## config.mk

```make
export PLATFORM = ihp-sg13g2
export DESIGN_NAME = updown_count_decoder
export DESIGN_NICKNAME = d
export VERILOG_FILES = /design/src/rtl/updown_pkg.sv /design/src/rtl/step_classifier.sv /design/src/rtl/updown_count_decoder.sv
export SDC_FILE = /design/constraint.sdc
export NUM_CORES = 1
export LEC_CHECK = 0
export BUFFER_PORTS_ARGS = -buffer_cell sg13g2_buf_2
export CELL_PAD_IN_SITES_DETAIL_PLACEMENT = 0
export CELL_PAD_IN_SITES_GLOBAL_PLACEMENT = 1
export CORE_AREA = 18 18 88 91
export DETAILED_ROUTE_END_ITERATION = 10
export DIE_AREA = 0 0 106 109
export PLACE_DENSITY_LB_ADDON = 0.1
export SYNTH_ARGS = -nofsm -noshare
export SYNTH_HDL_FRONTEND = slang
export SYNTH_HIERARCHICAL = 1
export SYNTH_SLANG_ARGS = --single-unit
```

## constraint.sdc

```tcl
create_clock -name clk -period 2.38 [get_ports clk]
set_input_delay 0 -clock clk [delete_from_list [all_inputs] [get_ports clk]]
set_output_delay 0 -clock clk [all_outputs]
set_load 0.01 [all_outputs]
```

## src/rtl/updown_pkg.sv

```systemverilog
// Shared types for the up/down count-bus decoder: FSM states and step classes.
package updown_pkg;

    typedef enum logic [2:0] {
        S_IDLE      = 3'd0,
        S_ACQ       = 3'd1,
        S_LOCK_UP   = 3'd2,
        S_LOCK_DOWN = 3'd3,
        S_FAULT     = 3'd4
    } state_t;

    typedef enum logic [1:0] {
        STEP_UP   = 2'd0,
        STEP_DOWN = 2'd1,
        STEP_HOLD = 2'd2,
        STEP_JUMP = 2'd3
    } step_t;

endpackage

```

## src/rtl/step_classifier.sv

```systemverilog
// Combinational classifier: modular difference between two count samples
// mapped to UP/DOWN/HOLD/JUMP, plus detection of a max<->0 crossing.
module step_classifier
    import updown_pkg::*;
#(
    parameter int unsigned WIDTH = 3
) (
    input  logic [WIDTH-1:0] prev,
    input  logic [WIDTH-1:0] count_in,
    output step_t            step,
    output logic             wrap_hit
);

    logic [WIDTH-1:0] delta;

    always_comb begin
        delta    = count_in - prev;
        step     = STEP_JUMP;
        wrap_hit = 1'b0;
        if (delta == WIDTH'(1)) begin
            step     = STEP_UP;
            wrap_hit = (count_in == '0);
        end else if (delta == '1) begin
            step     = STEP_DOWN;
            wrap_hit = (count_in == '1);
        end else if (delta == '0) begin
            step = STEP_HOLD;
        end
    end

endmodule

```

## src/rtl/updown_count_decoder.sv

```systemverilog
// Monitor-path decoder for an up/down counter bus: recovers direction, run
// length and wrap events, and escalates repeated illegal jumps to FAULT.
module updown_count_decoder
    import updown_pkg::*;
#(
    parameter int unsigned WIDTH     = 3,
    parameter int unsigned STEP_W    = 8,
    parameter int unsigned ERR_LIMIT = 2
) (
    input  logic              clk,
    input  logic              reset,
    input  logic              sample_valid,
    input  logic [WIDTH-1:0]  count_in,
    output logic              dir,
    output logic              locked,
    output logic              wrap,
    output logic              step_err,
    output logic [STEP_W-1:0] steps,
    output logic              fault
);

    localparam int unsigned ERR_W = $clog2(ERR_LIMIT + 1);
    localparam logic [STEP_W-1:0] STEPS_MAX = '1;

    state_t            state_q;
    state_t            state_d;
    logic [WIDTH-1:0]  prev_q;
    logic [ERR_W-1:0]  errcnt_q;
    logic [ERR_W-1:0]  errcnt_d;
    logic [ERR_W-1:0]  err_inc;
    logic              dir_d;
    logic              wrap_d;
    logic              step_err_d;
    logic [STEP_W-1:0] steps_d;
    step_t             step;
    logic              wrap_hit;

    step_classifier #(.WIDTH(WIDTH)) u_classifier (
        .prev     (prev_q),
        .count_in (count_in),
        .step     (step),
        .wrap_hit (wrap_hit)
    );

    // Next-state and next-output logic; pulses default low every cycle.
    always_comb begin
        state_d    = state_q;
        errcnt_d   = errcnt_q;
        dir_d      = dir;
        steps_d    = steps;
        wrap_d     = 1'b0;
        step_err_d = 1'b0;
        err_inc    = errcnt_q + ERR_W'(1);

        if (sample_valid) begin
            unique case (state_q)
                S_IDLE: begin
                    state_d = S_ACQ;
                end
                S_FAULT: begin
                    if (step == STEP_JUMP) begin
                        step_err_d = 1'b1;
                    end else begin
                        state_d  = S_ACQ;
                        errcnt_d = '0;
                    end
                end
                S_ACQ, S_LOCK_UP, S_LOCK_DOWN: begin
                    wrap_d = wrap_hit;
                    unique case (step)
                        STEP_UP: begin
                            errcnt_d = '0;
                            if (state_q == S_LOCK_UP) begin
                                steps_d = (steps == STEPS_MAX) ? steps : steps + STEP_W'(1);
                            end else begin
                                state_d = S_LOCK_UP;
                                dir_d   = 1'b1;
                                steps_d = STEP_W'(1);
                            end
                        end
                        STEP_DOWN: begin
                            errcnt_d = '0;
                            if (state_q == S_LOCK_DOWN) begin
                                steps_d = (steps == STEPS_MAX) ? steps : steps + STEP_W'(1);
                            end else begin
                                state_d = S_LOCK_DOWN;
                                dir_d   = 1'b0;
                                steps_d = STEP_W'(1);
                            end
                        end
                        STEP_HOLD: begin
                            errcnt_d = '0;
                        end
                        default: begin
                            step_err_d = 1'b1;
                            errcnt_d   = err_inc;
                            if (32'(err_inc) >= ERR_LIMIT) begin
                                state_d = S_FAULT;
                                steps_d = '0;
                            end
                        end
                    endcase
                end
                default: begin
                    state_d = S_IDLE;
                end
            endcase
        end
    end

    always_ff @(posedge clk or posedge reset) begin
        if (reset) begin
            state_q  <= S_IDLE;
            prev_q   <= '0;
            errcnt_q <= '0;
            dir      <= 1'b0;
            locked   <= 1'b0;
            wrap     <= 1'b0;
            step_err <= 1'b0;
            steps    <= '0;
            fault    <= 1'b0;
        end else begin
            state_q  <= state_d;
            errcnt_q <= errcnt_d;
            dir      <= dir_d;
            wrap     <= wrap_d;
            step_err <= step_err_d;
            steps    <= steps_d;
            locked   <= (state_d == S_LOCK_UP) || (state_d == S_LOCK_DOWN);
            fault    <= (state_d == S_FAULT);
            if (sample_valid) begin
                prev_q <= count_in;
            end
        end
    end

endmodule

```

==> impl_metrics.ini, run 1 <==
[clock_network]
cts.path.max_buffers = 2
cts_hold_buf = 0
ctsHtreeMaxLevel = 2
cts_resized = 0
clk_pin_slew_worst_paths_ns = 0.05
cts_buffers = 5
tritoncts = built
insertion_delay_ns = 0.19
postCtsSetupBuffers = 0
cts_root_buf = buf_4
cts.sinks = 21

[synth]
synth_comb_area_leader = simple AND/OR/NAND/NOR gates
synth_cell_types = 28
synth_area_um2 = 2290
synth_fp_nets = 151
ys_warn_count = 4
avgSynthCellArea_um2 = 15.8
netlist_instances = 145
synth_compound_area_frac = 0.154
synth_xor_area_frac = 0.0190
synthMuxAreaShare = 0.0641
yosysSeqAreaShare = 0.449
synthSimpleGateAreaFrac = 0.253
synth_seq_cells = 21

[power]
power_density_nw_per_um2 = 468
p_leak_nw = 164
irDropWorstVdd_mv = 3.76

[layout]
fill_cells = 306
antenna_cells = 0
stdcell_count = 173
drive_above_1_share = 0.156
final_common_cell = dfrbpq_1
syn_to_final_growth_pct = 10.3
layout.nets = 178
final_cell_mix = 21 x dfrbpq_1, 19 x inv_1, 18 x buf_2

[placement]
place_inst = 165
hpwlAfterDp_um = 3120
place.gp.congestion = 0.457
port_buffers = 18

[sta]
fin_crit_sh = 0.814
hold_violations = 0
slew_headroom = 0.860
drv_fanout = 0
slew_violations = 0
report.final.setup_viol = 0
fmax_ghz = 0.516
rsz0062_at_grt = false
fin_crit_ns = 1.94
skew_ns = 0.00630
setup_tns_ns = 0
worst_pin_slew_ns = 0.351

[global_route]
antenna_found_initial = 0
grt.total_usage = 0.0526
grt_max_degree = 9
grt_overflow = 0
grt_pass1_wl_um = 6680
first_global_vias = 1108

[setup_path]
crit_buf_inv = 0
crit_family = compound AO/OA/AOI/OAI gates
worstPathArrival_ns = 1.99
cp_max_fo = 8
cp_common_cell = xor2_1
cp_cell_sequence = xor2_1 > mux2_2 > a21oi_1 > xor2_1 > nor4_2 > a221oi_1 > o21ai_1
worstSetupEndpointType = flop
cp.required_ns = 2.44
crit_slowest_cell = nor4_2
slowest_delay_ns = 0.32
cp-start-kind = flop
worstSetupPathType = flop to flop

[route]
first_pass_iters = 4
wl_per_cell_um = 23.4
vias_per_cell = 6.51
first_iter_violations = 48
routed_wirelength_um = 4040
detail-route-antenna-nets = 0
vias = 1126
route.detailed.drc = 0

[outcome]
outcome = complete, no violations

[worst_hold_path]
hp-class = input pin to flop

[floorplanning]
rows = 19
dieArea_um2 = 11600
start_util = 0.459
die_w_um = 106
die_y_um = 109
n_tap_cell = 0
core-area_um2 = 5000
ios = 19

[run]
maxCapViolations = 0
==> metrics by stage <==
step | area (um^2) | power [mW] | worst slack, ns | hold slack, ns | utilization
global placement | 2440 | 1.02 | 0.527 | 0.212 | 0.488
finish | 2530 | 1.18 | 0.442 | 0.0219 | 0.506
floorplan | 2290 | 0.930 | 0.783 | 0.129 | -
detailed placement | 2440 | 1.03 | 0.475 | 0.217 | 0.488
global route | 2530 | 1.26 | 0.263 | 0.0115 | 0.506
CTS | 2530 | 1.19 | 0.450 | 0.0112 | 0.506
==> cells by family after synthesis <==
group	Yosys count
simple gates	60
xor+xnor	3
buf+inv	19
mux	8
flops	21
compound gates	34
==> final timing paths <==
check	slack, ns	cells after the start	from	end
max	0.44	7	prev_q[2]	steps[4]
min	0.02	2	count_in[0]	prev_q[0]
max reg2reg	0.44	7	prev_q[2]	steps[4]
min reg2reg	0.33	1	dir	dir
max in group asynchronous	1.93	3	reset	dir
min in group asynchronous	0.14	2	reset	steps[6]
==> synthesized netlist by cell type <==
cell type | n | area [um^2]
nand3b_1 | 3 | 38.1
nor2b_1 | 7 | 63.5
nand2b_2 | 1 | 14.5
a221oi_1 | 4 | 58.1
and2_1 | 3 | 27.2
nand2b_1 | 3 | 27.2
mux2_1 | 7 | 127
a21oi_1 | 7 | 63.5
nor4_2 | 1 | 21.8
and4_1 | 2 | 29.0
nor3_1 | 7 | 63.5
buf_4 | 2 | 29.0
dfrbpq_1 | 21 | 1030
o21ai_1 | 14 | 127
nand3_1 | 5 | 45.4
inv_1 | 16 | 87.1
nand2_1 | 9 | 65.3
or2_1 | 3 | 27.2
buf_8 | 1 | 23.6
a21o_1 | 4 | 50.8
xor2_1 | 3 | 43.5
nor4_1 | 3 | 32.7
mux2_2 | 1 | 20.0
or3_1 | 1 | 12.7
nor2_1 | 5 | 36.3
a22oi_1 | 5 | 54.2
and2_2 | 1 | 10.9
nand4_1 | 6 | 65.3
==> per-layer routing <==
| layer | share of wire | vias to the layer above | global-route usage | wire, um |
|---|---|---|---|---|
| Metal2 | 0.57 | 509 | 0.142 | 2320 |
| Metal5 | 0 | - | 0 | 0 |
| Metal1 | - | 590 | - | - |
| Metal4 | 0.026 | 0 | 0 | 104 |
| Metal3 | 0.40 | 27 | 0.0750 | 1620 |
==> power by group <==
part	internal [mW]	switching, mW
registers	0.599	0.0599
logic	0.165	0.198
clock network	0.0812	0.0810
==> cell type report <==
cell class                 count  area (um^2)  area share
inverter                      16         87.1      0.0344
timing repair buffer          23          200      0.0789
clock buffer                   5         72.6      0.0287
sequential                    21         1030       0.407
multi-input combinational    105         1120       0.445
clock inverter                 3         16.3     0.00646
==> flip-flops by register name, summed over array words and instances (netlist names) <==
register / count
prev_q: 3
dir: 1
errcnt_q: 2
steps: 8
step_err: 1
locked: 1
fault: 1
state_q: 3
wrap: 1
No activity file was read; power rests on OpenSTA's default activity.
==> run 2, diff against run 1 <==
--- a/config.mk
+++ b/config.mk
@@ -8,9 +8,9 @@
 export BUFFER_PORTS_ARGS = -buffer_cell sg13g2_buf_2
 export CELL_PAD_IN_SITES_DETAIL_PLACEMENT = 0
 export CELL_PAD_IN_SITES_GLOBAL_PLACEMENT = 1
-export CORE_AREA = 18 18 88 91
+export CORE_AREA = 18 18 94 97
 export DETAILED_ROUTE_END_ITERATION = 10
-export DIE_AREA = 0 0 106 109
+export DIE_AREA = 0 0 112 115
 export PLACE_DENSITY_LB_ADDON = 0.1
 export SYNTH_ARGS = -nofsm -noshare
 export SYNTH_HDL_FRONTEND = slang
==> constraint.sdc (replaced) <==
create_clock -name clk -period 1.6 [get_ports clk]
set_input_delay 0 -clock clk [delete_from_list [all_inputs] [get_ports clk]]
set_output_delay 0 -clock clk [all_outputs]
set_load 0.01 [all_outputs]
==> impl_metrics.ini, run 2 (synthesis gave the netlist of run 1 again) <==
[clock_network]
cts.path.max_buffers = 2
clk_pin_slew_worst_paths_ns = 0.05
tritoncts = built
cts_buffers = 5
cts_hold_buf = 0
ctsHtreeMaxLevel = 2
insertion_delay_ns = 0.19
cts.sinks = 21
cts_root_buf = buf_4

[sta]
skew_ns = 0.00495
rsz0062_at_grt = true
setup_tns_ns = -0.0231
slew_violations = 0
fin_crit_ns = 1.62
fmax_ghz = 0.616
report.final.setup_viol = 1
hold_violations = 0
fin_crit_sh = 1.01
layout_setup_ws_ns = -0.0231
worst_pin_slew_ns = 0.325
drv_fanout = 0
slew_headroom = 0.871

[layout]
fin_area_um2 = 2820
final_cell_mix = 31 x buf_1, 23 x buf_2, 21 x dfrbpq_1
largest_reg_flops = 8
final_core_util = 0.495
syn_to_final_growth_pct = 22.9
top_register = steps
final_common_cell = buf_1
drive_above_1_share = 0.190
antenna_cells = 0
fill_cells = 348
layout.nets = 210
top_regs = steps (8), prev_q (3), state_q (3)

[route]
vias = 1287
first_pass_iters = 4
vias_per_cell = 6.28
wl_per_cell_um = 22.8
first_iter_violations = 83
route.detailed.drc = 0
routed_wirelength_um = 4680
detail-route-antenna-nets = 0

[floorplanning]
dieArea_um2 = 12900
ios = 19
core-area_um2 = 5700
rows = 20
die_w_um = 112
n_tap_cell = 0
die_y_um = 115
start_util = 0.403

[setup_path]
reg2reg_to = wrap
worstSetupEndpointType = flop
r2r_slack_ns = -0.02
cp.required_ns = 1.68
worstSetupPathType = flop to flop
cp_max_fo = 3
cp-start-kind = flop
worstPathArrival_ns = 1.70
rr_startpoint = prev_q[2]
r2r_cells = 17

[power]
irDropWorstVdd_mv = 4.31
power_density_nw_per_um2 = 659
p_leak_nw = 191
p_total_mw = 1.86

[global_route]
grt.total_usage = 0.0483
grt_max_degree = 9
antenna_found_initial = 0
grt_overflow = 0
first_global_vias = 1165
grt_pass1_wl_um = 6800

[placement]
place_ws_ns = 0.0106
hpwlAfterDp_um = 3250
port_buffers = 18
dpl_cell_area_um2 = 2510
place.gp.congestion = 0.479

[outcome]
outcome = finished, violations left
violations = negative setup slack

[run]
maxCapViolations = 0

[worst_hold_path]
hp-class = input pin to flop
hp-start = count_in[0]
holdPathEnd = prev_q[0]
holdPathStages = 2
run 2: how the worst max path moves through the flow:
stage | from | to | slack, ns | depth (start not counted)
after floorplan | prev_q[2] | steps[2] | 0.003 | 7
after global placement | prev_q[2] | steps[1] | 0.08 | 10
after detailed placement | prev_q[2] | steps[2] | 0.01 | 9
after CTS | prev_q[2] | steps[2] | 0.005 | 9
after global routing | prev_q[2] | locked | -0.13 | 10
final | prev_q[2] | wrap | -0.02 | 17
run 2: stage by stage:
step / hold slack (ns) / cells
after floorplan: 0.129 / 145
after global placement: 0.211 / 174
after detailed placement: 0.216 / 174
after CTS: 0.0111 / 182
after global routing: 0.0136 / 205
final: 0.0198 / 205
run 2: worst max-delay path: stages, from the launching register on:
cell	delay [ns]
dfrbpq_1	0.20
buf_1	0.08
buf_1	0.07
buf_1	0.07
buf_1	0.06
buf_1	0.06
buf_1	0.07
buf_1	0.06
buf_1	0.06
buf_1	0.07
buf_1	0.07
buf_1	0.07
buf_1	0.07
buf_1	0.07
buf_1	0.09
nand3b_1	0.09
o21ai_1	0.11
and2_1	0.10
run 2: report_power, final:
group          switching (mW)  internal, mW  total (mW)
registers              0.0778         0.891       0.969
clock network           0.122         0.121       0.243
logic                   0.337         0.310       0.647
total                   0.536          1.32        1.86
run 2: timing repair:
| action | CTS | global route |
|---|---|---|
| pin swaps | 1 | 11 |
| resized for setup | 0 | 11 |
| setup buffers | 0 | 24 |
| endpoints found under the setup margin | 1 | 15 |
run 2: area by class of cell:
class	instances	area, um^2	area share
sequential	21	1030	0.365
timing repair buffer	55	457	0.162
multi-input combinational	105	1150	0.410
clock buffer	5	72.6	0.0258
clock inverter	3	16.3	0.00580
inverter	16	88.9	0.0316
run 2: routing by layer:
layer / up-vias / wire length, um / track usage
Metal5: - / 0 / 0
Metal2: 589 / 2450 / 0.121
Metal3: 44 / 1980 / 0.0779
Metal4: 0 / 254 / 0
Metal1: 654 / - / -
==> run 3, diff against run 2 <==
--- a/config.mk
+++ b/config.mk
@@ -11,6 +11,7 @@
 export CORE_AREA = 18 18 94 97
 export DETAILED_ROUTE_END_ITERATION = 10
 export DIE_AREA = 0 0 112 115
+export GPL_TIMING_DRIVEN = 0
 export PLACE_DENSITY_LB_ADDON = 0.1
 export SYNTH_ARGS = -nofsm -noshare
 export SYNTH_HDL_FRONTEND = slang
==> impl_metrics.ini, run 3 (synthesis gave the netlist of run 1 again) <==
[clock_network]
cts.sinks = 21
cts_root_buf = buf_4
cts_buffers = 5
clk_pin_slew_worst_paths_ns = 0.04
tritoncts = built
ctsHtreeMaxLevel = 2
cts_hold_buf = 0
cts.path.max_buffers = 2
insertion_delay_ns = 0.19

[layout]
final_core_util = 0.509
top_regs = steps (8), prev_q (3), state_q (3)
seq_area_um2 = 1030
layout.nets = 210
final_common_cell = buf_1
drive_above_1_share = 0.229
multiInputGateArea_um2 = 1180
stdcell_count = 205
largest_reg_flops = 8
antenna_cells = 0
syn_to_final_growth_pct = 26.4
fill_cells = 352
final_cell_mix = 26 x buf_1, 25 x buf_2, 20 x dfrbpq_1
top_register = steps

[route]
vias = 1217
vias_per_cell = 5.94
routed_wirelength_um = 4480
detail-route-antenna-nets = 0
route.detailed.drc = 0
wl_per_cell_um = 21.8
first_iter_violations = 70
first_pass_iters = 4

[sta]
skew_ns = 0.00474
fin_crit_sh = 1.01
report.final.setup_viol = 1
worst_pin_slew_ns = 0.323
drv_fanout = 0
rsz0062_at_grt = true
slew_violations = 0
fin_crit_ns = 1.61
slew_headroom = 0.871
layout_setup_ws_ns = -0.0149
hold_violations = 0
fmax_ghz = 0.619

[setup_path]
cp_max_fo = 8
cp_cell_sequence = xor2_1 > buf_2 > o21ai_1 > a221oi_1 > buf_2 > buf_8 > buf_16 > nand2_2 > nor4_2 > buf_1 > buf_2 > a21o_1 > a21o_1
worstPathArrival_ns = 1.69
cp.depth = 13
r2r_cells = 13
worstSetupEndpointType = flop
crit_buf_inv = 6
crit_family = buffers and inverters
worstSetupPathType = flop to flop
slowest_delay_ns = 0.20
cp-start-kind = flop
cp.required_ns = 1.68
crit_slowest_cell = dfrbpq_2
cp_common_cell = buf_2

[run]
maxCapViolations = 0

[placement]
place_inst = 170
port_buffers = 18
place.gp.congestion = 0.453
hpwlAfterDp_um = 3220

[floorplanning]
dieArea_um2 = 12900
rows = 20
ios = 19
die_w_um = 112
n_tap_cell = 0
die_y_um = 115
start_util = 0.403
core-area_um2 = 5700

[global_route]
grt_max_degree = 9
first_global_vias = 1209
grt.total_usage = 0.0510
grt_pass1_wl_um = 7170
grt_overflow = 0
antenna_found_initial = 0

[power]
power_density_nw_per_um2 = 663
power_frac_comb = 0.369
seqPwrFrac = 0.505
p_switching_mw = 0.559
p_leak_nw = 187
p_int_mw = 1.36
clockPowerShare = 0.126
switching_share = 0.291
irDropWorstVdd_mv = 4.92

[outcome]
outcome = finished, violations left
violations = negative setup slack

[worst_hold_path]
hp-class = input pin to flop
holdPathStages = 2
==> run 3: cell count changes in the layout (fill, tap and decap cells not counted), moves of 2 or more <==
cell    delta
buf_1      -5
buf_2      +2
buf_4      +2
nor4_1     -2
nor4_2     +2
==> run 3: repair_timing <==
item                                    CTS  global route
pin swaps                                 7            12
setup buffers                            20            14
endpoints found under the setup margin   16            14
gates resized for setup                   7             9
==> run 3: path summary, 6_finish.rpt <==
path / start / endpoint / slack, ns
worst min register to register: dir / dir / 0.33
worst max-delay path: prev_q[2] / errcnt_q[1] / -0.01
worst max register to register: prev_q[2] / errcnt_q[1] / -0.01
min in group asynchronous: reset / steps[3] / 0.14
worst min-delay path: count_in[0] / prev_q[0] / 0.02
max in group asynchronous: reset / steps[1] / 1.13
==> run 3: cell type report <==
type	count	share of cell area
inverters	16	0.0307
clock buffers	5	0.0250
flip-flops and latches	21	0.355
repair buffers	52	0.159
clock inverters	3	0.00563
multi-input cells	105	0.406
plain buffers	3	0.0181
==> run 3: through the flow <==
step	total power, mW	TNS [ns]	hold slack, ns	area [um^2]	setup slack (ns)
after floorplan	1.38	0	0.129	2290	0.00335
after global placement	1.53	-2.85	0.215	2460	-0.328
after detailed placement	1.56	-4.76	0.216	2510	-0.560
after CTS	1.87	0	0.0121	2790	0.00873
final	1.92	-0.0149	0.0173	2900	-0.0149
after global routing	2.04	-0.959	0.000599	2900	-0.118
==> run 3: worst reg2reg max path: stages, from the launching register on <==
cell and delay, ns:
dfrbpq_2 0.20, xor2_1 0.13, buf_2 0.13, o21ai_1 0.08, a221oi_1 0.15, buf_2 0.12
buf_8 0.08, buf_16 0.07, nand2_2 0.07, nor4_2 0.14, buf_1 0.11, buf_2 0.08
a21o_1 0.09, a21o_1 0.06
==> run 3: power by group through the flow <==
stage | combinational (mW) | clock, mW | sequential (mW)
4_1_cts | 0.650 | 0.252 | 0.969
5_1_grt | 0.783 | 0.281 | 0.981
2_1_floorplan | 0.411 | 0 | 0.973
3_5_place_dp | 0.579 | 0 | 0.977
3_3_place_gp | 0.561 | 0 | 0.973
6_report | 0.708 | 0.242 | 0.970
==> run 3: layer usage <==
| layer | GRT usage | part of all wire | up-vias | routed length [um] |
|---|---|---|---|---|
| Metal1 | - | - | 659 | - |
| Metal2 | 0.133 | 0.57 | 547 | 2530 |
| Metal3 | 0.0787 | 0.43 | 11 | 1920 |
| Metal4 | 0 | 0.0063 | 0 | 28 |
| Metal5 | 0 | 0 | - | 0 |
